Note: the PDK is modified. The flow below ran on IHP SG13G2 with a modified .lib file, in which the cells' delays, pin capacitances and power were randomly rescaled. The results are therefore not those of the original IHP SG13G2. The other PDK files (.lef, .gds, wire RC) are unchanged.

===== config.mk =====
export PLATFORM = ihp-sg13g2
export DESIGN_NAME = muldiv_sequencer_flat
export DESIGN_NICKNAME = d
export VERILOG_FILES = /design/src/rtl/muldiv_pkg.sv /design/src/rtl/muldiv_sequencer_if.sv /design/src/rtl/muldiv_core.sv /design/src/rtl/muldiv_sequencer.sv /design/src/flat_wrapper.sv
export SDC_FILE = /design/constraint.sdc
export NUM_CORES = 1
export LEC_CHECK = 0
export ABC_AREA = 1
export BUFFER_PORTS_ARGS = -buffer_cell sg13g2_buf_2
export CORE_UTILIZATION = 50
export CTS_CLUSTER_DIAMETER = 100
export DETAILED_ROUTE_END_ITERATION = 8
export HOLD_SLACK_MARGIN = 0.06
export LIB_FILES = /design/modified/sg13g2_stdcell_typ_1p20V_25C.lib
export PLACE_DENSITY = 0.83
export SETUP_SLACK_MARGIN = 0.2
export SLEW_MARGIN = 40
export SYNTH_ARGS = -nofsm -noshare
export SYNTH_HDL_FRONTEND = slang
export SYNTH_SLANG_ARGS = --single-unit

===== constraint.sdc =====
create_clock -name clock -period 3.1 [get_ports clock]
set_input_delay 0.155 -clock clock [delete_from_list [all_inputs] [get_ports clock]]
set_output_delay 0.155 -clock clock [all_outputs]
set_load 0.01 [all_outputs]

===== src/rtl/muldiv_pkg.sv =====
// rtl/muldiv_pkg.sv - funct codes, FSM/op enums and decode helper for muldiv_sequencer
package muldiv_pkg;

  localparam logic [5:0] FUNCT_MULT  = 6'b011000;
  localparam logic [5:0] FUNCT_MULTU = 6'b011001;
  localparam logic [5:0] FUNCT_DIV   = 6'b011010;
  localparam logic [5:0] FUNCT_DIVU  = 6'b011011;

  typedef enum logic [1:0] {IDLE, RUN, FINISH} state_e;
  typedef enum logic {OP_MUL, OP_DIV} op_e;

  function automatic logic is_muldiv(input logic [5:0] f);
    return f inside {FUNCT_MULT, FUNCT_MULTU, FUNCT_DIV, FUNCT_DIVU};
  endfunction

endpackage


===== src/rtl/muldiv_sequencer_if.sv =====
// rtl/muldiv_sequencer_if.sv - EX-stage <-> mul/div sequencer signal bundle
interface muldiv_if #(parameter int WIDTH = 32);
  logic             start_i;
  logic [5:0]       funct_i;
  logic [WIDTH-1:0] rs_i;
  logic [WIDTH-1:0] rt_i;
  logic             hilo_rd_i;
  logic             wr_hi_i;
  logic             wr_lo_i;
  logic [WIDTH-1:0] wr_data_i;
  logic             accept_o;
  logic             busy_o;
  logic             stall_o;
  logic             done_o;
  logic             dz_o;
  logic [WIDTH-1:0] hi_o;
  logic [WIDTH-1:0] lo_o;

  modport master (
    output start_i, funct_i, rs_i, rt_i, hilo_rd_i, wr_hi_i, wr_lo_i, wr_data_i,
    input  accept_o, busy_o, stall_o, done_o, dz_o, hi_o, lo_o
  );

  modport slave (
    input  start_i, funct_i, rs_i, rt_i, hilo_rd_i, wr_hi_i, wr_lo_i, wr_data_i,
    output accept_o, busy_o, stall_o, done_o, dz_o, hi_o, lo_o
  );
endinterface


===== src/rtl/muldiv_core.sv =====
// rtl/muldiv_core.sv - shared acc/shift datapath: shift-add multiply, restoring divide
module muldiv_core
  import muldiv_pkg::*;
#(
  parameter int WIDTH = 32
) (
  input  logic             clock,
  input  logic             reset,
  input  logic             load_i,
  input  logic             step_i,
  input  op_e              op_i,
  input  logic [WIDTH-1:0] a_i,
  input  logic [WIDTH-1:0] b_i,
  output logic [WIDTH-1:0] acc_o,
  output logic [WIDTH-1:0] sh_o
);

  logic [WIDTH-1:0] acc_q, acc_d;
  logic [WIDTH-1:0] sh_q, sh_d;
  logic [WIDTH-1:0] opnd_q;
  logic [WIDTH:0]   shifted;
  logic [WIDTH+1:0] add_x, add_y, add_r;
  logic [WIDTH:0]   mul_t;
  logic             borrow;

  // One adder: product accumulate for MUL, trial subtract of the divisor for DIV.
  always_comb begin
    shifted = {acc_q, sh_q[WIDTH-1]};
    add_x   = (op_i == OP_MUL) ? {2'b00, acc_q} : {1'b0, shifted};
    add_y   = {2'b00, opnd_q};
    add_r   = (op_i == OP_MUL) ? add_x + add_y : add_x - add_y;
    borrow  = add_r[WIDTH+1];
    mul_t   = sh_q[0] ? add_r[WIDTH:0] : {1'b0, acc_q};
    if (op_i == OP_MUL) begin
      acc_d = mul_t[WIDTH:1];
      sh_d  = {mul_t[0], sh_q[WIDTH-1:1]};
    end else begin
      acc_d = borrow ? shifted[WIDTH-1:0] : add_r[WIDTH-1:0];
      sh_d  = {sh_q[WIDTH-2:0], ~borrow};
    end
  end

  always_ff @(posedge clock) begin
    if (reset) begin
      acc_q  <= '0;
      sh_q   <= '0;
      opnd_q <= '0;
    end else if (load_i) begin
      acc_q  <= '0;
      sh_q   <= a_i;
      opnd_q <= b_i;
    end else if (step_i) begin
      acc_q <= acc_d;
      sh_q  <= sh_d;
    end
  end

  assign acc_o = acc_q;
  assign sh_o  = sh_q;

endmodule


===== src/rtl/muldiv_sequencer.sv =====
// rtl/muldiv_sequencer.sv - iterative MULT/MULTU/DIV/DIVU sequencer with HI/LO and stall logic
// Optional signed MULT/DIV: define MULDIV_SIGNED_EN.
module muldiv_sequencer
  import muldiv_pkg::*;
#(
  parameter int WIDTH = 32
) (
  input  logic    clock,
  input  logic    reset,
  muldiv_if.slave bus
);

  localparam int CW = $clog2(WIDTH);

  state_e           state_q;
  op_e              op_q, op_d;
  logic [CW-1:0]    cnt_q;
  logic [WIDTH-1:0] hi_q, lo_q, rs_q;
  logic             done_q, dz_q, dz_pend_q, dz_d;
  logic             accept;
  logic [WIDTH-1:0] opa, opb;
  logic [WIDTH-1:0] core_acc, core_sh;
  logic [2*WIDTH-1:0] prod;
  logic [WIDTH-1:0] quo, rem, res_hi, res_lo;

`ifdef MULDIV_SIGNED_EN
  logic sgn, rs_neg, rt_neg;
  logic neg_res_q, neg_rem_q;
`endif

  assign accept = bus.start_i & is_muldiv(bus.funct_i) & (state_q == IDLE);
  assign op_d   = bus.funct_i[1] ? OP_DIV : OP_MUL;
  assign dz_d   = (op_d == OP_DIV) && (bus.rt_i == '0);

  // Signed ops run on magnitudes; result signs are fixed up in FINISH.
  always_comb begin
`ifdef MULDIV_SIGNED_EN
    sgn    = ~bus.funct_i[0];
    rs_neg = sgn & bus.rs_i[WIDTH-1];
    rt_neg = sgn & bus.rt_i[WIDTH-1];
    opa    = rs_neg ? -bus.rs_i : bus.rs_i;
    opb    = rt_neg ? -bus.rt_i : bus.rt_i;
`else
    opa    = bus.rs_i;
    opb    = bus.rt_i;
`endif
  end

  muldiv_core #(.WIDTH(WIDTH)) u_core (
    .clock  (clock),
    .reset  (reset),
    .load_i (accept),
    .step_i (state_q == RUN),
    .op_i   (op_q),
    .a_i    (opa),
    .b_i    (opb),
    .acc_o  (core_acc),
    .sh_o   (core_sh)
  );

  always_comb begin
    prod = {core_acc, core_sh};
    quo  = core_sh;
    rem  = core_acc;
`ifdef MULDIV_SIGNED_EN
    if (neg_res_q) begin
      prod = -prod;
      quo  = -quo;
    end
    if (neg_rem_q) rem = -rem;
`endif
    if (dz_pend_q) begin
      res_hi = rs_q;
      res_lo = {WIDTH{1'b1}};
    end else if (op_q == OP_DIV) begin
      res_hi = rem;
      res_lo = quo;
    end else begin
      res_hi = prod[2*WIDTH-1:WIDTH];
      res_lo = prod[WIDTH-1:0];
    end
  end

  always_ff @(posedge clock) begin
    if (reset) begin
      state_q   <= IDLE;
      op_q      <= OP_MUL;
      cnt_q     <= '0;
      hi_q      <= '0;
      lo_q      <= '0;
      rs_q      <= '0;
      done_q    <= 1'b0;
      dz_q      <= 1'b0;
      dz_pend_q <= 1'b0;
`ifdef MULDIV_SIGNED_EN
      neg_res_q <= 1'b0;
      neg_rem_q <= 1'b0;
`endif
    end else begin
      done_q <= 1'b0;
      case (state_q)
        IDLE: begin
          if (accept) begin
            op_q      <= op_d;
            rs_q      <= bus.rs_i;
            cnt_q     <= CW'(WIDTH - 1);
            dz_q      <= 1'b0;
            dz_pend_q <= dz_d;
            state_q   <= dz_d ? FINISH : RUN;
`ifdef MULDIV_SIGNED_EN
            neg_res_q <= rs_neg ^ rt_neg;
            neg_rem_q <= rs_neg;
`endif
          end else begin
            if (bus.wr_hi_i) hi_q <= bus.wr_data_i;
            if (bus.wr_lo_i) lo_q <= bus.wr_data_i;
          end
        end
        RUN: begin
          cnt_q <= cnt_q - 1'b1;
          if (cnt_q == '0) state_q <= FINISH;
        end
        FINISH: begin
          hi_q    <= res_hi;
          lo_q    <= res_lo;
          dz_q    <= dz_pend_q;
          done_q  <= 1'b1;
          state_q <= IDLE;
        end
        default: state_q <= IDLE;
      endcase
    end
  end

  assign bus.accept_o = accept;
  assign bus.busy_o   = (state_q != IDLE);
  assign bus.stall_o  = bus.busy_o & (bus.start_i | bus.hilo_rd_i | bus.wr_hi_i | bus.wr_lo_i);
  assign bus.done_o   = done_q;
  assign bus.dz_o     = dz_q;
  assign bus.hi_o     = hi_q;
  assign bus.lo_o     = lo_q;

endmodule


===== src/flat_wrapper.sv =====
// flat-port wrapper written by rule: the top's interface ports become plain ports
module muldiv_sequencer_flat import muldiv_pkg::*;
#(
  parameter int WIDTH = 32
)
  (clock, reset, bus_start_i, bus_funct_i, bus_rs_i, bus_rt_i, bus_hilo_rd_i, bus_wr_hi_i, bus_wr_lo_i, bus_wr_data_i, bus_accept_o, bus_busy_o, bus_stall_o, bus_done_o, bus_dz_o, bus_hi_o, bus_lo_o);
  muldiv_if #(.WIDTH(WIDTH)) bus_i ();
  input  logic clock;
  input  logic reset;
  input wire logic [$bits(bus_i.start_i)-1:0] bus_start_i;
  input wire logic [$bits(bus_i.funct_i)-1:0] bus_funct_i;
  input wire logic [$bits(bus_i.rs_i)-1:0] bus_rs_i;
  input wire logic [$bits(bus_i.rt_i)-1:0] bus_rt_i;
  input wire logic [$bits(bus_i.hilo_rd_i)-1:0] bus_hilo_rd_i;
  input wire logic [$bits(bus_i.wr_hi_i)-1:0] bus_wr_hi_i;
  input wire logic [$bits(bus_i.wr_lo_i)-1:0] bus_wr_lo_i;
  input wire logic [$bits(bus_i.wr_data_i)-1:0] bus_wr_data_i;
  output wire logic [$bits(bus_i.accept_o)-1:0] bus_accept_o;
  output wire logic [$bits(bus_i.busy_o)-1:0] bus_busy_o;
  output wire logic [$bits(bus_i.stall_o)-1:0] bus_stall_o;
  output wire logic [$bits(bus_i.done_o)-1:0] bus_done_o;
  output wire logic [$bits(bus_i.dz_o)-1:0] bus_dz_o;
  output wire logic [$bits(bus_i.hi_o)-1:0] bus_hi_o;
  output wire logic [$bits(bus_i.lo_o)-1:0] bus_lo_o;
  assign bus_i.start_i = bus_start_i;
  assign bus_i.funct_i = bus_funct_i;
  assign bus_i.rs_i = bus_rs_i;
  assign bus_i.rt_i = bus_rt_i;
  assign bus_i.hilo_rd_i = bus_hilo_rd_i;
  assign bus_i.wr_hi_i = bus_wr_hi_i;
  assign bus_i.wr_lo_i = bus_wr_lo_i;
  assign bus_i.wr_data_i = bus_wr_data_i;
  assign bus_accept_o = bus_i.accept_o;
  assign bus_busy_o = bus_i.busy_o;
  assign bus_stall_o = bus_i.stall_o;
  assign bus_done_o = bus_i.done_o;
  assign bus_dz_o = bus_i.dz_o;
  assign bus_hi_o = bus_i.hi_o;
  assign bus_lo_o = bus_i.lo_o;
  muldiv_sequencer #(.WIDTH(WIDTH)) u_core (.clock(clock), .reset(reset), .bus(bus_i));
endmodule

===== ihp-sg13g2_excerpts/config.mk =====
# Excerpt of ihp-sg13g2/config.mk
# A value set with ?= is a default, which the design's own settings replace.
export DONT_USE_CELLS += \
sg13g2_lgcp_1 \
sg13g2_sighold \
sg13g2_slgcp_1 \
sg13g2_dfrbp_2
export IO_PLACER_V ?= Metal2
export IO_PLACER_H ?= Metal3
export MIN_ROUTING_LAYER    ?= Metal2
export MAX_ROUTING_LAYER    ?= Metal5

===== ihp-sg13g2_excerpts/tech.lef =====
# Excerpt of ihp-sg13g2/lef/sg13g2_tech.lef
LAYER Metal2
  TYPE ROUTING ;
  DIRECTION VERTICAL ;
  PITCH 0.48 ;
  WIDTH 0.20 ;
END Metal2
LAYER Metal3
  TYPE ROUTING ;
  DIRECTION HORIZONTAL ;
  PITCH 0.42 ;
  WIDTH 0.20 ;
END Metal3
LAYER Metal4
  TYPE ROUTING ;
  DIRECTION VERTICAL ;
  PITCH 0.48 ;
  WIDTH 0.20 ;
END Metal4
LAYER Metal5
  TYPE ROUTING ;
  DIRECTION HORIZONTAL ;
  PITCH 0.42 ;
  WIDTH 0.20 ;
END Metal5
# Excerpt of ihp-sg13g2/lef/sg13g2_stdcell.lef
SITE CoreSite
  CLASS CORE ;
  SIZE 0.48 BY 3.78 ;
END CoreSite

===== ihp-sg13g2_excerpts/setRC.tcl =====
# Excerpt of ihp-sg13g2/setRC.tcl
# Resistance in kohm and capacitance in pF, per um of wire. Final timing uses extracted values instead.
set_layer_rc -layer Metal2 -resistance 2.53519E-03 -capacitance 1.69121E-04
set_layer_rc -layer Metal3 -resistance 1.54329E-03 -capacitance 1.82832E-04
set_layer_rc -layer Metal4 -resistance 6.31424E-04 -capacitance 1.66454E-04
set_layer_rc -layer Metal5 -resistance 6.84051E-04 -capacitance 8.57431E-05
set_wire_rc -signal -resistance 2.07259E-03 -capacitance 1.73072E-04
set_wire_rc -clock -resistance 2.48603E-03 -capacitance 1.44812E-04

===== ihp-sg13g2_excerpts/modified/cells.lib =====
/* modified .lib (not the original values) */
/* Excerpt of the modified library that the flow read. Cells: for some kinds of gate, the type with
   the most total area after synthesis (run 1). It also covers part of the worst setup path after
   layout (run 1). Delay tables are given for some arcs of that path, cut to the rows and columns
   near its slews and loads. The other tables are samples, cut to their first index points. Other
   cells, attributes and tables are omitted. */
/* /design/modified/sg13g2_stdcell_typ_1p20V_25C.lib (modified) */
library (sg13g2_stdcell_typ_1p20V_25C) {
  delay_model : table_lookup;
  capacitive_load_unit (1,pf);
  leakage_power_unit : "1pW";
  time_unit : "1ns";
  voltage_unit : "1V";
  input_threshold_pct_fall : 50;
  input_threshold_pct_rise : 50;
  nom_voltage : 1.2;
  output_threshold_pct_fall : 50;
  output_threshold_pct_rise : 50;
  slew_lower_threshold_pct_fall : 20;
  slew_lower_threshold_pct_rise : 20;
  slew_upper_threshold_pct_fall : 80;
  slew_upper_threshold_pct_rise : 80;
  power_lut_template (POWER_7x7ds1) {
    variable_1 : input_transition_time;
    variable_2 : total_output_net_capacitance;
  }
  lu_table_template (TIMING_DELAY_7x7ds1) {
    variable_1 : input_net_transition;
    variable_2 : total_output_net_capacitance;
  }
  power_lut_template (passive_POWER_7x1ds1) {
    variable_1 : input_transition_time;
  }
  cell (sg13g2_a21oi_1) {
    area : 9.072;
    cell_leakage_power : 157.978;
    pin (Y) {
      direction : "output";
      function : "!((A1*A2)+B1)";
      timing () {
        related_pin : "A1";
        timing_sense : negative_unate;
        timing_type : combinational;
        cell_rise (TIMING_DELAY_7x7ds1) {
          index_1 ("0.0186, 0.0966, 0.174");
          index_2 ("0.001, 0.0234");
          values ( \
            "0.0398737, 0.151898", \
            "0.0617506, 0.179488", \
            "0.0737261, 0.202684" \
          );
        }
      }
      internal_power () {
        related_pin : "B1";
        rise_power (POWER_7x7ds1) {
          index_1 ("0.0186, 0.0966");
          index_2 ("0.001, 0.0234");
          values ( \
            "0.00138901, 0.00166615", \
            "0.00135219, 0.00151201" \
          );
        }
      }
    }
    pin (A1) {
      direction : "input";
      capacitance : 0.00301392;
    }
    pin (A2) {
      direction : "input";
      capacitance : 0.00304949;
    }
    pin (B1) {
      direction : "input";
      capacitance : 0.00287829;
    }
  }
  cell (sg13g2_and2_1) {
    area : 9.072;
    cell_leakage_power : 301.366;
    pin (X) {
      direction : "output";
      function : "(A*B)";
      timing () {
        related_pin : "A";
        timing_sense : positive_unate;
        timing_type : combinational;
        cell_rise (TIMING_DELAY_7x7ds1) {
          index_1 ("0.0186, 0.0966");
          index_2 ("0.001, 0.0234");
          values ( \
            "0.0477342, 0.097259", \
            "0.0709108, 0.121136" \
          );
        }
      }
    }
    pin (A) {
      direction : "input";
      capacitance : 0.00272054;
    }
    pin (B) {
      direction : "input";
      capacitance : 0.00271365;
    }
  }
  cell (sg13g2_buf_1) {
    area : 7.2576;
    cell_leakage_power : 258.142;
    pin (X) {
      direction : "output";
      function : "A";
    }
    pin (A) {
      direction : "input";
      capacitance : 0.00169754;
    }
  }
  cell (sg13g2_buf_2) {
    area : 9.072;
    pin (X) {
      direction : "output";
      function : "A";
      timing () {
        related_pin : "A";
        timing_sense : positive_unate;
        timing_type : combinational;
        cell_fall (TIMING_DELAY_7x7ds1) {
          index_1 ("0.0186, 0.0966");
          index_2 ("0.001, 0.0468");
          values ( \
            "0.0494486, 0.0992801", \
            "0.0788362, 0.129721" \
          );
        }
      }
    }
    pin (A) {
      direction : "input";
      capacitance : 0.00196444;
    }
  }
  cell (sg13g2_dfrbpq_1) {
    area : 48.9888;
    cell_leakage_power : 939.349;
    pin (Q) {
      direction : "output";
      function : "IQ";
      timing () {
        related_pin : "CLK";
        timing_sense : non_unate;
        timing_type : rising_edge;
        cell_fall (TIMING_DELAY_7x7ds1) {
          index_1 ("0.0186, 0.0966");
          index_2 ("0.001, 0.0234, 0.039");
          values ( \
            "0.118799, 0.161021, 0.187673", \
            "0.147758, 0.190077, 0.216834" \
          );
        }
      }
    }
    pin (CLK) {
      direction : "input";
      capacitance : 0.00249271;
      internal_power () {
        rise_power (passive_POWER_7x1ds1) {
          index_1 ("0.0186, 0.0966, 0.174");
          values ( \
            "0.0124829, 0.0120464, 0.0120762" \
          );
        }
      }
    }
    pin (D) {
      direction : "input";
      capacitance : 0.00127766;
    }
    pin (RESET_B) {
      direction : "input";
      capacitance : 0.00457799;
    }
    ff (IQ,IQN) {
      clear : "RESET_B'";
      clocked_on : "CLK";
      next_state : "D";
    }
  }
  cell (sg13g2_inv_1) {
    area : 5.4432;
    cell_leakage_power : 148.688;
    pin (Y) {
      direction : "output";
      function : "!(A)";
      timing () {
        related_pin : "A";
        timing_sense : negative_unate;
        timing_type : combinational;
        cell_rise (TIMING_DELAY_7x7ds1) {
          index_1 ("0.0186, 0.0966, 0.174");
          index_2 ("0.001, 0.0234, 0.039");
          values ( \
            "0.0141896, 0.0585789, 0.0884145", \
            "0.027485, 0.0878915, 0.118916", \
            "0.0341269, 0.111111, 0.145754" \
          );
        }
      }
    }
    pin (A) {
      direction : "input";
      capacitance : 0.00306817;
    }
  }
  cell (sg13g2_nand2_1) {
    area : 7.2576;
    cell_leakage_power : 167.366;
    pin (Y) {
      direction : "output";
      function : "!(A*B)";
    }
    pin (A) {
      direction : "input";
      capacitance : 0.00268391;
    }
    pin (B) {
      direction : "input";
      capacitance : 0.00276965;
    }
  }
  cell (sg13g2_nand2_2) {
    area : 10.8864;
    pin (Y) {
      direction : "output";
      function : "!(A*B)";
      timing () {
        related_pin : "A";
        timing_sense : negative_unate;
        timing_type : combinational;
        cell_fall (TIMING_DELAY_7x7ds1) {
          index_1 ("0.0186, 0.0966");
          index_2 ("0.001, 0.0468");
          values ( \
            "0.0222072, 0.10279", \
            "0.0389314, 0.135908" \
          );
        }
      }
    }
    pin (A) {
      direction : "input";
      capacitance : 0.00520021;
    }
    pin (B) {
      direction : "input";
      capacitance : 0.00531321;
    }
  }
  cell (sg13g2_nor2_1) {
    area : 7.2576;
    cell_leakage_power : 107.801;
    pin (Y) {
      direction : "output";
      function : "!(A+B)";
    }
    pin (A) {
      direction : "input";
      capacitance : 0.0026758;
    }
    pin (B) {
      direction : "input";
      capacitance : 0.00256877;
    }
  }
  cell (sg13g2_nor2_2) {
    area : 10.8864;
    pin (Y) {
      direction : "output";
      function : "!(A+B)";
      timing () {
        related_pin : "A";
        timing_sense : negative_unate;
        timing_type : combinational;
        cell_rise (TIMING_DELAY_7x7ds1) {
          index_1 ("0.0186, 0.0966");
          index_2 ("0.001, 0.0234, 0.039");
          values ( \
            "0.0326975, 0.0881485, 0.125795", \
            "0.0520643, 0.113625, 0.151932" \
          );
        }
      }
    }
    pin (A) {
      direction : "input";
      capacitance : 0.00510692;
    }
    pin (B) {
      direction : "input";
      capacitance : 0.0049318;
    }
  }
  cell (sg13g2_o21ai_1) {
    area : 9.072;
    cell_leakage_power : 230.485;
    pin (Y) {
      direction : "output";
      function : "!((A1+A2)*B1)";
      timing () {
        related_pin : "A2";
        timing_sense : negative_unate;
        timing_type : combinational;
        cell_rise (TIMING_DELAY_7x7ds1) {
          index_1 ("0.0186, 0.0966");
          index_2 ("0.001, 0.0234, 0.039");
          values ( \
            "0.0415235, 0.153618, 0.229853", \
            "0.0624072, 0.178914, 0.255398" \
          );
        }
      }
      internal_power () {
        related_pin : "B1";
        rise_power (POWER_7x7ds1) {
          index_1 ("0.0186, 0.0966, 0.174");
          index_2 ("0.001, 0.0234, 0.039");
          values ( \
            "0.00146722, 0.00191215, 0.00190555", \
            "0.00133435, 0.00170767, 0.00174143", \
            "0.00146281, 0.00158234, 0.00170048" \
          );
        }
      }
    }
    pin (A1) {
      direction : "input";
      capacitance : 0.00300068;
    }
    pin (A2) {
      direction : "input";
      capacitance : 0.00297313;
    }
    pin (B1) {
      direction : "input";
      capacitance : 0.00285657;
    }
  }
  cell (sg13g2_or4_1) {
    area : 14.5152;
    cell_leakage_power : 261.87;
    pin (X) {
      direction : "output";
      function : "(A+B+C+D)";
      timing () {
        related_pin : "A";
        timing_sense : positive_unate;
        timing_type : combinational;
        cell_rise (TIMING_DELAY_7x7ds1) {
          index_1 ("0.0186, 0.0966, 0.174");
          index_2 ("0.001, 0.0234");
          values ( \
            "0.0574175, 0.116612", \
            "0.0940355, 0.1531", \
            "0.119339, 0.179454" \
          );
        }
      }
    }
    pin (A) {
      direction : "input";
      capacitance : 0.00217379;
    }
    pin (B) {
      direction : "input";
      capacitance : 0.00209761;
    }
    pin (C) {
      direction : "input";
      capacitance : 0.00207009;
    }
    pin (D) {
      direction : "input";
      capacitance : 0.00200112;
    }
  }
  cell (sg13g2_tiehi) {
    area : 7.2576;
    cell_leakage_power : 94.0671;
    pin (L_HI) {
      direction : "output";
      function : "1";
    }
  }
  cell (sg13g2_xnor2_1) {
    area : 14.5152;
    cell_leakage_power : 391.482;
    pin (Y) {
      direction : "output";
      function : "!(A^B)";
      timing () {
        related_pin : "A";
        timing_sense : non_unate;
        timing_type : combinational;
        cell_rise (TIMING_DELAY_7x7ds1) {
          index_1 ("0.0186, 0.0966");
          index_2 ("0.001, 0.0234");
          values ( \
            "0.0359014, 0.123034", \
            "0.0540789, 0.144265" \
          );
        }
      }
    }
    pin (A) {
      direction : "input";
      capacitance : 0.00511583;
    }
    pin (B) {
      direction : "input";
      capacitance : 0.00463036;
    }
  }
}

(results with the modified .lib)
# After elaboration in Yosys (flattened, before gate mapping)
# Cells that the tools add are included.
# Widths: inputs -> output; s select.
[word_totals] ff_bits=203 inputBits=108 out_inout_bits=69 word_cells=75
[op_classes] n_addsub=3 n_eq_ne=11 n_mux=26 n_bitwise=7 reduce_logical=16
[ops] operator="$mux 32" n=11
[ops] operator="$pmux 32 s2" n=2
[ops] operator="$mux 33" n=2
[ops] operator="$add 33x32->34" n=1
[ops] operator="$mux 34" n=1
[ops] operator="$sub 33x32->34" n=1
[ops] operator="$logic_not 32->1" n=1
[ops] operator="$eq 6x5->1 const B" n=4
[ops] operator="$pmux 5 s2" n=1
[ops] operator="$ne 2x2->1 const B" n=4
[ops] operator="$reduce_and 2->1" n=4
[ops] operator="$reduce_bool 2->1" n=4
[ops] operator="$mux 2" n=3
[ops] operator="$reduce_and 3->1" n=2
[ops] operator="$logic_not 5->1" n=1
[ops] operator="$mux 5" n=1
[ops] operator="$sub 5x1->5 const B" n=1
[ops] operator="$pmux 2 s2" n=1
[ops] operator="$reduce_bool 4->1" n=1
[ops] operator="$and 1x1->1" n=3
[ops] operator="$mux 1" n=3
[ops] operator="$or 1x1->1" n=3
[ops] operator="$eq 2x1->1 const B" n=1
[ops] operator="$eq 2x2->1 const B" n=1
[ops] operator="6 further kinds" n=6

# Logic depth before layout (Yosys ltp)
# Gate-level depths: netlist (run 1).
[depth] depth_word=7 ltp_mapped=43 depth_no_buf=40

# By module
# Synthesis (run 1) repeated with hierarchy kept, for this count alone.
[hier_totals] cells_unflattened=1839 hier_area_um2=24543.0
[by_module_without_submodules] module="muldiv_core" instances=1 cells_per_inst=1128 area_per_inst_um2=13934.2 seq_area_each_um2=4702.9
[by_module_without_submodules] module="muldiv_sequencer" instances=1 cells_per_inst=711 area_per_inst_um2=10608.8 seq_area_each_um2=5241.8

# Worst setup path after synthesis (run 1)
# Ideal clock, no wire load.
[synth_path] path_kind="reg-to-reg" start="register u_core.u_core.opnd_q[2]" end="register u_core.u_core.acc_q[13] (netlist: u_core.u_core.acc_o[13])" setup_ns=0.095 arrival_time_ns=2.200 path_slack_ns=0.805 path_stages_with_launch=38 path_buffers=4 synth_period_minus_slack_ns=2.295 cell_sequence="dfrbpq_1 -> buf_8 -> inv_4 -> nand4_1 -> nand2b_2 -> nor2_2 -> nand2_2 -> nor2_2 -> nand3_1 -> nand3b_1 -> nor2_2 -> nand3_1 -> nor2_2 -> nand3_1 -> nor2_2 -> nand3_1 -> nor2_2 -> nand3_1 -> (+2 left out) -> xnor2_1 -> nand2b_1 -> nand2_2 -> or2_2 -> nor2b_1 -> nand2_2 -> nand2_2 -> nand2_2 -> nand2_2 -> nand2_2 -> nand2_2 -> buf_8 -> nand2_2 -> buf_8 -> buf_8 -> nor2b_2 -> nor2_2 -> nor3_2"
[synth_between] elab_chain_len=4 elab_cells_between_ends=6 cone_classes="add/sub (2); mux (4)"
[synth_rtl] element="from (decl)" line="muldiv_core.sv:20" source="logic [WIDTH-1:0] opnd_q;"
[synth_rtl] element="from (signal assigned)" line="muldiv_core.sv:51" source="opnd_q <= b_i;"
[synth_rtl] element="$add 33x32->34 or $sub 33x32->34 (tied branches)" line="muldiv_core.sv:31" source="add_r = (op_i == OP_MUL) ? add_x + add_y : add_x - add_y;"
[synth_rtl] element="$mux 34 *" line="muldiv_core.sv:31"
[synth_rtl] element="$mux 33 or $mux 32 (tied branches)" line="muldiv_core.sv:33, muldiv_core.sv:38"
[synth_rtl] element="$mux 32 *" line="muldiv_core.sv:34" source="if (op_i == OP_MUL) begin"
[synth_rtl] element="to (signal assigned)" line="muldiv_core.sv:45" source="acc_q <= '0;"
[synth_rtl] element="to (signal assigned)" line="muldiv_core.sv:49" source="acc_q <= '0;"
[synth_rtl] element="to (signal assigned)" line="muldiv_core.sv:53" source="acc_q <= acc_d;"
[synth_rtl] element="to (decl)" line="muldiv_core.sv:18" source="logic [WIDTH-1:0] acc_q, acc_d;"
# Every way passes the cells marked *; elsewhere a longest branch is shown, timed or not.
# A chain may end at the register's enable or synchronous reset.

# Worst setup path in the final report (run 1)
[layout_path] start="register u_core.u_core.opnd_q[1]" end="register u_core.u_core.acc_q[8] (netlist: u_core.u_core.acc_o[8])"
# The elaborated chain is that of the path after synthesis.

# Cells and area after synthesis (run 1), for the excerpt's cell types
[synth_cells_by_type] cell_type="dfrbpq_1" n=203 area_um2=9944.7
[synth_cells_by_type] cell_type="a21oi_1" n=337 area_um2=3057.3
[synth_cells_by_type] cell_type="o21ai_1" n=258 area_um2=2340.6
[synth_cells_by_type] cell_type="nand2_1" n=202 area_um2=1466.0
[synth_cells_by_type] cell_type="nor2_1" n=174 area_um2=1262.8
[synth_cells_by_type] cell_type="inv_1" n=219 area_um2=1192.1
[synth_cells_by_type] cell_type="buf_1" n=130 area_um2=943.5
[synth_cells_by_type] cell_type="xnor2_1" n=57 area_um2=827.4
[synth_cells_by_type] cell_type="nor2_2" n=47 area_um2=511.7
[synth_cells_by_type] cell_type="nand2_2" n=15 area_um2=163.3
[synth_cells_by_type] cell_type="and2_1" n=5 area_um2=45.4
[synth_cells_by_type] cell_type="buf_2" n=4 area_um2=36.3
[synth_cells_by_type] cell_type="or4_1" n=1 area_um2=14.5
[synth_cells_by_type] cell_type="tiehi" n=1 area_um2=7.3
[synth_cells_by_type] cell_type="other types (22)" n=227 area_um2=2718.2
[synth_cells_by_type] cell_type="all cells" n=1880 area_um2=24531.0

# Cell delays on the worst setup path of the routed design (run 1)
# Loads are pin plus wire capacitance. Wire resistance can move a delay away from a plain table lookup.
[layout_launch] path_kind="reg-to-reg" launch_clk_at_ns=0.2160
[layout_arcs] cell_type="dfrbpq_1" pins="CLK to Q" edge_in_out="rise to fall" wire_delay_in_ns=0.0000 input_transition_ns=0.0215 fanout=3 output_load_pF=0.0123 arc_delay_ns=0.1411 t_out_ns=0.3572
[layout_arcs] cell_type="inv_1" pins="A to Y" edge_in_out="fall to rise" wire_delay_in_ns=0.0000 input_transition_ns=0.0355 fanout=3 output_load_pF=0.0123 arc_delay_ns=0.0411 t_out_ns=0.3983
[layout_arcs] cell_type="nand4_1" pins="A to Y" edge_in_out="rise to fall" wire_delay_in_ns=0.0001 input_transition_ns=0.0405 fanout=2 output_load_pF=0.0096 arc_delay_ns=0.1072 t_out_ns=0.5056
[layout_arcs] cell_type="nand2b_2" pins="A_N to Y" edge_in_out="fall to fall" wire_delay_in_ns=0.0001 input_transition_ns=0.1101 fanout=2 output_load_pF=0.0121 arc_delay_ns=0.1217 t_out_ns=0.6274
[layout_arcs] cell_type="nor2_2" pins="A to Y" edge_in_out="fall to rise" wire_delay_in_ns=0.0002 input_transition_ns=0.0422 fanout=2 output_load_pF=0.0103 arc_delay_ns=0.0623 t_out_ns=0.6899
[layout_arcs] cell_type="nand2_2" pins="A to Y" edge_in_out="rise to fall" wire_delay_in_ns=0.0001 input_transition_ns=0.0518 fanout=2 output_load_pF=0.0118 arc_delay_ns=0.0500 t_out_ns=0.7400
[layout_arcs] cell_type="nor2_2" pins="A to Y" edge_in_out="fall to rise" wire_delay_in_ns=0.0002 input_transition_ns=0.0405 fanout=3 output_load_pF=0.0110 arc_delay_ns=0.0636 t_out_ns=0.8037
[layout_arcs] cell_type="nand3_1" pins="C to Y" edge_in_out="rise to fall" wire_delay_in_ns=0.0001 input_transition_ns=0.0516 fanout=2 output_load_pF=0.0072 arc_delay_ns=0.0849 t_out_ns=0.8887
[layout_arcs] cell_type="nand3b_1" pins="A_N to Y" edge_in_out="fall to fall" wire_delay_in_ns=0.0001 input_transition_ns=0.0660 fanout=2 output_load_pF=0.0086 arc_delay_ns=0.1137 t_out_ns=1.0024
[layout_arcs] cell_type="nor2_2" pins="A to Y" edge_in_out="fall to rise" wire_delay_in_ns=0.0001 input_transition_ns=0.0767 fanout=3 output_load_pF=0.0101 arc_delay_ns=0.0715 t_out_ns=1.0740
[layout_arcs] cell_type="nand3_1" pins="B to Y" edge_in_out="rise to fall" wire_delay_in_ns=0.0001 input_transition_ns=0.0513 fanout=2 output_load_pF=0.0101 arc_delay_ns=0.0964 t_out_ns=1.1705
[layout_arcs] cell_type="nor2_2" pins="A to Y" edge_in_out="fall to rise" wire_delay_in_ns=0.0001 input_transition_ns=0.0840 fanout=3 output_load_pF=0.0100 arc_delay_ns=0.0733 t_out_ns=1.2439
[layout_arcs] cell_type="(+11 left out)"
[layout_arcs] cell_type="nand2_1" pins="A to Y" edge_in_out="fall to rise" wire_delay_in_ns=0.0001 input_transition_ns=0.0451 fanout=2 output_load_pF=0.0108 arc_delay_ns=0.0487 t_out_ns=2.0950
[layout_arcs] cell_type="inv_1" pins="A to Y" edge_in_out="rise to fall" wire_delay_in_ns=0.0001 input_transition_ns=0.0448 fanout=1 output_load_pF=0.0035 arc_delay_ns=0.0230 t_out_ns=2.1181
[layout_arcs] cell_type="o21ai_1" pins="A2 to Y" edge_in_out="fall to rise" wire_delay_in_ns=0.0000 input_transition_ns=0.0151 fanout=2 output_load_pF=0.0107 arc_delay_ns=0.0888 t_out_ns=2.2068
[layout_arcs] cell_type="and2_1" pins="A to X" edge_in_out="rise to rise" wire_delay_in_ns=0.0001 input_transition_ns=0.0964 fanout=1 output_load_pF=0.0073 arc_delay_ns=0.0849 t_out_ns=2.2919
[layout_arcs] cell_type="nand2_2" pins="B to Y" edge_in_out="rise to fall" wire_delay_in_ns=0.0001 input_transition_ns=0.0313 fanout=1 output_load_pF=0.0086 arc_delay_ns=0.0434 t_out_ns=2.3353
[layout_arcs] cell_type="nand2_2" pins="A to Y" edge_in_out="fall to rise" wire_delay_in_ns=0.0001 input_transition_ns=0.0306 fanout=3 output_load_pF=0.0148 arc_delay_ns=0.0354 t_out_ns=2.3709
[layout_arcs] cell_type="nand2_2" pins="A to Y" edge_in_out="rise to fall" wire_delay_in_ns=0.0001 input_transition_ns=0.0393 fanout=6 output_load_pF=0.0305 arc_delay_ns=0.0808 t_out_ns=2.4517
[layout_arcs] cell_type="buf_2" pins="A to X" edge_in_out="fall to fall" wire_delay_in_ns=0.0009 input_transition_ns=0.0883 fanout=5 output_load_pF=0.0216 arc_delay_ns=0.0984 t_out_ns=2.5511
[layout_arcs] cell_type="buf_2" pins="A to X" edge_in_out="fall to fall" wire_delay_in_ns=0.0003 input_transition_ns=0.0375 fanout=6 output_load_pF=0.0262 arc_delay_ns=0.0840 t_out_ns=2.6353
[layout_arcs] cell_type="o21ai_1" pins="A2 to Y" edge_in_out="fall to rise" wire_delay_in_ns=0.0002 input_transition_ns=0.0423 fanout=1 output_load_pF=0.0064 arc_delay_ns=0.0750 t_out_ns=2.7105
[layout_arcs] cell_type="nor2_2" pins="A to Y" edge_in_out="rise to fall" wire_delay_in_ns=0.0001 input_transition_ns=0.0697 fanout=1 output_load_pF=0.0081 arc_delay_ns=0.0432 t_out_ns=2.7538
[layout_arcs] cell_type="nor3_2" pins="C to Y" edge_in_out="fall to rise" wire_delay_in_ns=0.0001 input_transition_ns=0.0270 fanout=1 output_load_pF=0.0073 arc_delay_ns=0.0644 t_out_ns=2.8183
[layout_path_end] arrival_time_ns=2.8184 required_time_ns=3.2097 path_slack_ns=0.3913

(results with the modified .lib)
==> results of run 1 <==
==> layout make-up <==
class	instances	area, um2	share of cell area
Clock buffer	34	1410	0.0481
Clock inverter	1	7.26	0.000247
Inverter	221	1220	0.0414
Multi-Input combinational cell	1310	12100	0.413
Sequential cell	203	9950	0.339
Tie cell	203	1470	0.0502
Timing Repair Buffer	384	3170	0.108
==> metrics by stage <==
stage	hold slack [ns]	cell area [um2]	utilization
6_report	0.0882	29300	0.606
5_1_grt	0.0649	29300	0.606
4_1_cts	0.0693	29100	0.600
3_5_place_dp	0.212	27600	0.571
3_3_place_gp	0.211	27600	0.571
2_1_floorplan	0.202	26000	-
==> metal layers <==
layer,wire [um],vias to the layer above,global-route usage
Metal2,29800,6289,0.282
Metal4,3240,3,0.00257
Metal5,19,-,0
Metal3,22500,563,0.157
Metal1,-,7041,-
==> repair_timing <==
action | CTS | global route
setup endpoints to repair | 0 | 33
setup buffers | 0 | 26
resized for setup | 0 | 27
==> worst reg2reg max path, delay by kind of cell, from the launching register on <==
kind                      cells  stage delay [ns]
AOI/OAI and AO/OA             2             0.17
xor gates and xnor gates      1             0.05
buffers and inverters         4             0.24
DFF                           1             0.14
and+or+nand+nor              27             1.98
==> logic make-up after synthesis <==
group	count (synthesis)
AO/OA/AOI/OAI	642
XOR/XNOR	63
buffers and inverters	366
flip-flops	203
other	1
AND/OR/NAND/NOR	605
==> sequential cells by signal, indices dropped and copies added, names as in the netlist <==
name and count:
u_core.bus.done_o 1, u_core.bus.dz_o 1, u_core.bus.hi_o 32, u_core.bus.lo_o 32
u_core.cnt_q 5, u_core.dz_pend_q 1, u_core.op_q 1, u_core.rs_q 32
u_core.state_q 2, u_core.u_core.acc_o 32, u_core.u_core.opnd_q 32, u_core.u_core.sh_o 32
==> worst paths after layout <==
kind,slack (ns),from,endpoint,depth (start not counted)
min reg2reg,0.22,u_core.rs_q[29],u_core.rs_q[29],2
max,0.39,u_core.u_core.opnd_q[1],u_core.u_core.acc_o[8],34
max reg2reg,0.39,u_core.u_core.opnd_q[1],u_core.u_core.acc_o[8],34
min,0.09,reset,u_core.state_q[0],2
==> where the power goes <==
part,switching [uW],total [uW],internal (uW)
clock,696,1610,916
combinational,540,842,301
sequential,36.4,4180,4150
==> placed cells by master (no fill, tap or decap), drive strengths merged <==
master	instances
buf	418
a21oi	340
o21ai	258
inv	222
nor2	221
nand2	217
tiehi	203
dfrbpq	203
nor2b	62
xnor2	57
a22oi	41
nand2b	32
nor3	32
nand3	22
xor2	6
and2	5
nor4	5
and3	3
a21o	3
or2	2
nand4	1
nand3b	1
or4	1
and4	1
==> metrics, run 1 <==
basic-gate share of the synthesized area counting and, or, nand and nor cells 0.214; Yosys top cell area share 0.405; DRC violations left 0; fin cells between 2000 and 2500; static leakage 2.29 uW; Chip Width ~260 um; Die Y 257 um; final critical-path required period 2.71 ns; critical path start-end classification reg -> reg; Starting Density 0.507; number of setup violations in the final report 0; WL/cell 23.6 um; largest fanout on the critical path 6; clock transition at the registers of the reported paths 0.02 ns; top cells by count, synth sg13g2_a21oi_1, sg13g2_o21ai_1, sg13g2_inv_1, sg13g2_dfrbpq_1, sg13g2_nand2_1; Power per Cell Area roughly 230 nW/um2; area fraction in compound gates after synthesis 0.242; number of buffers created by CTS 31; share of synthesized area occupied by flip-flops and latches 0.405; count of standard-cell rows 58; clock net sink count 203; full die area 65800 um2; TritonCTS clock tree built; kind of end point of the critical path flip-flop; worst stage delay on the critical path 0.14 ns; worst setup margin 0.391 ns; total number of yosys warnings 1; top cells by area, synth sg13g2_dfrbpq_1, sg13g2_a21oi_1, sg13g2_o21ai_1, sg13g2_nand2_1, sg13g2_nor2_1; synth unique cells 36; maximum clock frequency 369 MHz; Area Overhead vs Synth 19.6%; mean area per synthesized cell 13.0 um2; count leader, synth sg13g2_a21oi_1; Antenna Diode Count 0; post-route fraction of the period consumed by the critical path 0.874; # nets final 2462; share of final-layout standard cells stronger than drive strength 1 0.150; kind of cell with the highest combined delay on the critical path simple AND/OR/NAND/NOR gates; Min-Delay Path Class in -> reg; Max H-tree Level 2; worst relative slew slack 0.862; clock latency on the worst-skew pair approximately 0.22 ns; final RePlAce weighted congestion 0.543; antenna viol nets, final 0; sort of element at the start of the critical path flip-flop; instance count of the mapped netlist 1880; status complete, no violations; Layout fillers 2600; DP HPWL 45.1 mm; via count of the first global-routing pass 13400; combined global-route utilization of all metal layers 0.107; max-slew violation total from the final report 0; hold buffers post-CTS 0; Slowest-stage cell, CP sg13g2_dfrbpq_1; Peak VDD IR 0.00389 V; Most common cell on crit path sg13g2_nor2_2; number of max-fanout violations in the final report 0; antenna violations before repair 0; n_taps 0; worst endpoint data arrival time 2.82 ns; setup repair after global routing missed its margin yes; input/output buffers 175; multiplexer share of the synthesized area 0; global-route wire length before repair 86.0 mm; xor-xnor portion of the synthesized cell area 0.0373; worst slew pin tran 0.347 ns; count of routing violations after the opening detailed-route iteration 1013; leading area contributor after synthesis sg13g2_dfrbpq_1; number of endpoints with negative hold slack in the final report 0; total length of routed wires 55.5 mm; Clock Root Buffer sg13g2_buf_8; core outline area a little under 50000 um2; worst path buffer plus inverter count 4; Final TNS setup 0 ns; total instance count after detailed placement 2295; number of ports placed on the die boundary 177; overflow left after global routing 0; most common flop cell mapped by yosys sg13g2_dfrbpq_1; largest net degree at the start of global routing 9; largest family of logic cells by synthesized area compound AO/OA/AOI/OAI gates; worst-case setup slack after placement 0.299 ns; Final Total Pwr between 6000 and 7000 uW; via count 13900; DR vias/cell between 5 and 6; Detailed Routing Iterations Pass 1 5; count of max-cap constraint violations 0; area of the mapped netlist 24500 um2; Worst EP required 3.21 ns; number of synthesized register bits 203; Setup Skew around 0.0076 ns; largest buffer count on any clock path 3
No activity file was read; power rests on OpenSTA's default activity.
==> run 2: changes to the inputs <==
--- a/config.mk
+++ b/config.mk
@@ -7,6 +7,7 @@
 export LEC_CHECK = 0
 export ABC_AREA = 1
 export BUFFER_PORTS_ARGS = -buffer_cell sg13g2_buf_2
+export CORE_ASPECT_RATIO = 0.75
 export CORE_UTILIZATION = 50
 export CTS_CLUSTER_DIAMETER = 100
 export DETAILED_ROUTE_END_ITERATION = 8
(results with the modified .lib)
==> run 2 against run 1 <==
Critical path depth grew 1. Combinational power shrank 0.6%. Final cell count is essentially flat.
==> metrics, run 2 (synthesis results as in run 1) <==
final RePlAce weighted congestion 0.549 (was 0.543); overflow left after global routing 0 (unchanged); full die area 66000 um2 (was 65800 um2); Metal3 wirelength from detailed routing 24.0 mm (was 22.5 mm); Chip Width 291 um (was 257 um); # nets final 2462 (unchanged); post-route fraction of the period consumed by the critical path 0.879 (was 0.874); Most common cell on crit path sg13g2_nand2_2 (was sg13g2_nor2_2); DRC violations left 0 (unchanged); commonest non-fill, non-tap cell in the layout sg13g2_a21oi_1 (unchanged); uppermost signal routing layer after detailed routing Metal5 (unchanged); clock transition at the registers of the reported paths 0.02 ns (about the same); WL/cell 23.5 um (was 23.6 um); count of standard-cell rows 50 (was 58); share of final-layout standard cells stronger than drive strength 1 0.149 (was 0.150); Detailed Routing Iterations Pass 1 5 (unchanged); count of max-cap constraint violations 0 (unchanged); Min-Delay Path Class in -> reg (unchanged); worst endpoint data arrival time 2.84 ns (was 2.82 ns); final critical-path required period 2.73 ns (was 2.71 ns); number of endpoints with negative hold slack in the final report 0 (unchanged); status complete, no violations (unchanged); count of routing violations after the opening detailed-route iteration 804 (was 1013); n_taps 0 (unchanged); sort of element at the start of the critical path flip-flop (unchanged); Slowest-stage cell, CP sg13g2_or2_2 (was sg13g2_dfrbpq_1); total length of routed wires 55.4 mm (was 55.5 mm); Power per Cell Area 227 nW/um2 (was 226 nW/um2); Peak VDD IR 0.00547 V (was 0.00389 V); DR vias/cell 5.76 (was 5.90); worst slew pin tran 0.305 ns (was 0.347 ns); Util after Layout 0.609 (was 0.606); via count of the first global-routing pass 13300 (was 13400); global-route wire length before repair 85.9 mm (was 86.0 mm); clock latency on the worst-skew pair 0.22 ns (about the same); via count 13600 (was 13900); static leakage 2.26 uW (was 2.29 uW); Starting Density 0.508 (was 0.507); kind of cell with the highest combined delay on the critical path simple AND/OR/NAND/NOR gates (unchanged); worst stage delay on the critical path 0.14 ns (about the same); largest net degree at the start of global routing 9 (unchanged); Max H-tree Level 2 (unchanged); max-slew violation total from the final report 0 (unchanged); maximum clock frequency 367 MHz (was 369 MHz); kind of end point of the critical path flip-flop (unchanged); Setup Skew 0.00931 ns (was 0.00761 ns); setup repair after global routing missed its margin yes (unchanged); Metal4 routed wirelength 2.39 mm (was 3.24 mm); Die Y 227 um (was 257 um); Antenna Diode Count 0 (unchanged); worst relative slew slack 0.878 (was 0.862); number of ports placed on the die boundary 177 (unchanged); Area Overhead vs Synth 19.7% (was 19.6%); critical path start-end classification reg -> reg (unchanged); worst path buffer plus inverter count 3 (was 4); number of max-fanout violations in the final report 0 (unchanged); input/output buffers 175 (unchanged); antenna violations before repair 0 (unchanged); number of buffers created by CTS 31 (unchanged); leading cell types in the layout, fill and taps excluded sg13g2_a21oi_1, sg13g2_o21ai_1, sg13g2_inv_1, sg13g2_tiehi, sg13g2_nand2_1 (was sg13g2_a21oi_1, sg13g2_o21ai_1, sg13g2_inv_1, sg13g2_tiehi); core outline area 48300 um2 (was 48400 um2); Worst EP required 3.22 ns (was 3.21 ns); clock net sink count 203 (unchanged); combined global-route utilization of all metal layers 0.107 (about the same); TritonCTS clock tree built (unchanged); Clock Root Buffer sg13g2_buf_8 (unchanged); largest buffer count on any clock path 3 (unchanged); worst slack on hold paths 0.0907 ns (was 0.0882 ns); number of setup violations in the final report 0 (unchanged); DP HPWL 44.7 mm (was 45.1 mm); antenna viol nets, final 0 (unchanged); Final TNS setup 0 ns (unchanged); wire length on Metal2 29.0 mm (was 29.8 mm); largest fanout on the critical path 7 (was 6)
-- run 2: routing by layer --
| layer | GRT usage | vias up |
|---|---|---|
| Metal2 | 0.271 | 6064 |
| Metal1 | - | 7038 |
| Metal3 | 0.168 | 450 |
| Metal5 | 0 | - |
| Metal4 | 0.00171 | 4 |
-- run 2: final timing paths --
path,startpoint,end,slack (ns),cells past startpoint
min,bus_rt_i[23],u_core.u_core.opnd_q[23],0.09,3
min reg2reg,u_core.rs_q[16],u_core.rs_q[16],0.22,2
max reg2reg,u_core.u_core.opnd_q[3],u_core.u_core.acc_o[18],0.37,35
max,u_core.u_core.opnd_q[3],u_core.u_core.acc_o[18],0.37,35
-- run 2: area by class of cell --
cell class / instances / area (um2)
clock buffer: 34 / 1430
inverter: 221 / 1220
multi-input combinational: 1310 / 12100
fill: 2628 / 18900
tie: 203 / 1470
sequential: 203 / 9950
timing repair buffer: 384 / 3180
-- run 2: timing repair --
| item | in CTS | in global routing |
|---|---|---|
| setup endpoints to repair | 0 | 33 |
| endpoints found under the hold margin | 1 | 0 |
| setup buffers | 0 | 27 |
| resized for setup | 0 | 26 |
| hold buffers | 1 | 0 |
-- run 2: power breakdown --
| group | total, uW | switching, uW | internal (uW) |
|---|---|---|---|
| sequential | 4180 | 35.9 | 4150 |
| clock | 1640 | 712 | 929 |
| combinational | 837 | 533 | 305 |
-- run 2: worst reg2reg max path: cells and delay by family, from the launching register on --
kind	cells	stage delay (ns)
buffers and inverters	3	0.19
and+or+nand+nor	30	2.15
xor gates and xnor gates	2	0.16
DFF	1	0.13
-- run 2: stage by stage --
step	std cells	total power [uW]	instance area (um2)	worst slack, ns
3_5_place_dp	2293	5000	27600	0.311
5_1_grt	2355	6860	29400	0.120
4_1_cts	2328	6620	29100	0.276
3_3_place_gp	2293	4960	27600	0.395
6_report	2355	6660	29400	0.375
2_1_floorplan	2082	4780	26000	0.805
==> run 3: changes to the inputs <==
--- a/config.mk
+++ b/config.mk
@@ -18,4 +18,5 @@
 export SLEW_MARGIN = 40
 export SYNTH_ARGS = -nofsm -noshare
 export SYNTH_HDL_FRONTEND = slang
+export SYNTH_HIERARCHICAL = 1
 export SYNTH_SLANG_ARGS = --single-unit
(results with the modified .lib)
==> run 3 against run 2 <==
Non-clock buffer count fell by 26. Final cell count down 1.8%. Combinational power decreased by 8.7%. Clock power hardly changed. Area after synthesis about the same. Cell area fell by 0.57%. Global-route usage shrank 0.24 points. Sequential share of layout area rose by 0.19 points. Sequential cell count unchanged. Count of clock-buffer cells in the layout is the same. Critical path depth rose by 2. Utilization fell by 0.35 points. Largest power group unchanged.
==> metrics, run 3 <==
clock transition at the registers of the reported paths 0.02 ns (about the same); antenna viol nets, final 0 (unchanged); final critical-path required period 2.68 ns (was 2.73 ns); Detailed Routing Iterations Pass 1 8 (was 5); top cells by count, synth sg13g2_o21ai_1, sg13g2_nor2_1, sg13g2_inv_1, sg13g2_dfrbpq_1, sg13g2_a21oi_1 (was sg13g2_a21oi_1, sg13g2_o21ai_1, sg13g2_inv_1, sg13g2_dfrbpq_1, sg13g2_nand2_1); Layout fillers 2598 (was 2628); Clock Root Buffer sg13g2_buf_8 (unchanged); Layout Cell Area excl Fill 29200 um2 (was 29400 um2); core outline area 48300 um2 (unchanged); Final TNS setup 0 ns (unchanged); share of final-layout standard cells stronger than drive strength 1 0.142 (was 0.149); critical path start-end classification reg -> reg (unchanged); max-slew violation total from the final report 0 (unchanged); Min-Delay Path Class in -> reg (unchanged); Area Overhead vs Synth 19.0% (was 19.7%); largest net degree at the start of global routing 9 (unchanged); post-route fraction of the period consumed by the critical path 0.863 (was 0.879); Metal4 routed wirelength 2.70 mm (was 2.39 mm); # nets final 2419 (was 2462); input/output buffers 175 (unchanged); wire length on Metal2 29.0 mm (about the same); overflow left after global routing 0 (unchanged); number of max-fanout violations in the final report 0 (unchanged); DP HPWL 44.4 mm (was 44.7 mm); Yosys top cell area share 0.405 (about the same); static leakage 2.30 uW (was 2.26 uW); instance count of the mapped netlist 1839 (was 1880); number of synthesized register bits 203 (unchanged); clock net sink count 203 (unchanged); Final Total Pwr 6560 uW (was 6660 uW); area of the mapped netlist 24500 um2 (about the same); Starting Density 0.509 (was 0.508); Setup Skew 0.00771 ns (was 0.00931 ns); total instance count after detailed placement 2262 (was 2293); number of ports placed on the die boundary 177 (unchanged); number of buffers created by CTS 31 (unchanged); total number of yosys warnings 5 (was 1); full die area 66000 um2 (about the same); kind of end point of the critical path flip-flop (unchanged); via count 13400 (was 13600); n_taps 0 (unchanged); worst slew pin tran 0.283 ns (was 0.305 ns); worst stage delay on the critical path 0.16 ns (was 0.14 ns); worst setup path endpoint u_core/u_core/acc_o[0] (was u_core.u_core.acc_o[18]); Util after Layout 0.605 (was 0.609); startpoint of the most critical setup path u_core/u_core/opnd_q[0] (was u_core.u_core.opnd_q[3]); Power per Cell Area 225 nW/um2 (was 227 nW/um2); DR vias/cell 5.81 (was 5.76); setup repair after global routing missed its margin no (was yes); count leader, synth sg13g2_o21ai_1 (was sg13g2_a21oi_1); Slowest-stage cell, CP sg13g2_dfrbpq_2 (was sg13g2_or2_2); worst relative slew slack 0.887 (was 0.878); fin cells 2312 (was 2355); WL/cell 23.6 um (was 23.5 um); Worst EP required 3.23 ns (was 3.22 ns); commonest non-fill, non-tap cell in the layout sg13g2_o21ai_1 (was sg13g2_a21oi_1); final RePlAce weighted congestion 0.548 (was 0.549); count of max-cap constraint violations 0 (unchanged); mean area per synthesized cell 13.3 um2 (was 13.0 um2); combined global-route utilization of all metal layers 0.105 (was 0.107); most common flop cell mapped by yosys sg13g2_dfrbpq_1 (unchanged); hold path startpoint bus_rs_i[5] (was bus_rt_i[23]); number of endpoints with negative hold slack in the final report 0 (unchanged); Metal3 wirelength from detailed routing 22.9 mm (was 24.0 mm); synth unique cells 33 (was 36); largest buffer count on any clock path 3 (unchanged); maximum clock frequency 374 MHz (was 367 MHz); worst reg-to-reg path cell count 37 (was 35); Die Y 227 um (about the same); antenna violations before repair 0 (unchanged); worst endpoint data arrival time 2.80 ns (was 2.84 ns); clock latency on the worst-skew pair 0.22 ns (about the same); Antenna Diode Count 0 (unchanged); global-route wire length before repair 84.6 mm (was 85.9 mm); Peak VDD IR 0.00420 V (was 0.00547 V); R2R setup slack 0.42 ns (was 0.37 ns); via count of the first global-routing pass 13200 (was 13300); largest fanout on the critical path 8 (was 7); cell area reported after detailed placement 27500 um2 (was 27600 um2); reg-to-reg critical path endpoint u_core/u_core/acc_o[0] (was u_core.u_core.acc_o[18]); leading area contributor after synthesis sg13g2_dfrbpq_1 (unchanged); status complete, no violations (unchanged); total length of routed wires 54.6 mm (was 55.4 mm); number of setup violations in the final report 0 (unchanged); TritonCTS clock tree built (unchanged); Chip Width 291 um (about the same); count of standard-cell rows 50 (unchanged); share of synthesized area occupied by flip-flops and latches 0.405 (about the same); count of routing violations after the opening detailed-route iteration 854 (was 804); Max H-tree Level 2 (unchanged); DRC violations left 0 (unchanged); top cells by area, synth sg13g2_dfrbpq_1, sg13g2_o21ai_1, sg13g2_a21oi_1, sg13g2_nor2_1, sg13g2_nand2_1 (was sg13g2_dfrbpq_1, sg13g2_a21oi_1, sg13g2_o21ai_1, sg13g2_nand2_1, sg13g2_nor2_1); Reg2Reg Launch Point u_core/u_core/opnd_q[0] (was u_core.u_core.opnd_q[3]); leading cell types in the layout, fill and taps excluded sg13g2_o21ai_1, sg13g2_nor2_1, sg13g2_inv_1, sg13g2_tiehi, sg13g2_dfrbpq_1 (was sg13g2_a21oi_1, sg13g2_o21ai_1, sg13g2_inv_1, sg13g2_tiehi, sg13g2_nand2_1); sort of element at the start of the critical path flip-flop (unchanged)
==> run 3: changes by cell type after synthesis, sizes merged, moves of 25 or more <==
cell,delta
buf,-25
a221oi,+29
a22oi,-31
and2,+31
nor2,+45
o21ai,+64
nand2,-30
a21oi,-99
==> run 3: metrics by stage <==
stage               hold WS (ns)  setup slack [ns]
floorplan                  0.216             0.903
global placement           0.209             0.423
detailed placement         0.210             0.252
CTS                       0.0603             0.243
global route              0.0620             0.207
finish                    0.0791             0.425
==> run 3: cell type report <==
cell class,count,area (um2),area share
tie cells,203,1470,0.0505
repair buffers,358,3050,0.104
flip-flops and latches,203,9950,0.341
multi-input cells,1292,12100,0.414
inverters,222,1220,0.0418
clock buffers,34,1430,0.0491
==> run 3: worst min-delay path by stage <==
stage	slack (ns)	cells after the start	endpoint
floorplan	0.22	2	u_core/cnt_q[2]
global placement	0.21	2	u_core/bus.hi_o[9]
detailed placement	0.21	2	u_core/bus.hi_o[11]
CTS	0.06	3	u_core/rs_q[4]
global route	0.06	3	u_core/op_q
finish	0.08	3	u_core/rs_q[5]
==> run 3: kinds of logic (layout without fill, tap and decap cells) <==
logic type | Yosys count | count (layout) | share of synthesized area
AOI/OAI and AO/OA | 603 | 603 | 0.240
xor gates and xnor gates | 64 | 64 | 0.0379
buffers and inverters | 342 | 614 | 0.103
DFF | 203 | 203 | 0.405
muxes | 21 | 21 | 0.0155
other | 2 | 203 | 0.000591
and+or+nand+nor | 604 | 604 | 0.198
==> run 3: worst max-delay path: cells and delay by family, from the launching register on <==
kind                   cells  cell delay, ns
flip-flops                 1            0.16
AO/OA/AOI/OAI              2            0.13
XOR/XNOR                   1            0.09
buffers and inverters      3            0.28
AND/OR/NAND/NOR           31            1.94
==> run 3: what timing repair did <==
| item | CTS | global route |
|---|---|---|
| endpoints found under the hold margin | 8 | 2 |
| setup buffers | 0 | 6 |
| endpoints found under the setup margin | 0 | 33 |
| hold buffers | 8 | 2 |
| gates resized for setup | 0 | 23 |
==> run 3: where the power goes <==
group,switching (uW),internal (uW),total (uW)
Combinational,522,242,764
Clock,686,928,1620
Sequential,36.3,4140,4180
==> run 3: per-layer routing <==
metal | up-vias | global-route usage | part of all wire
Metal5 | - | 0 | 0.00022
Metal1 | 6891 | - | -
Metal2 | 6058 | 0.266 | 0.53
Metal3 | 474 | 0.160 | 0.42
Metal4 | 6 | 0.00505 | 0.049
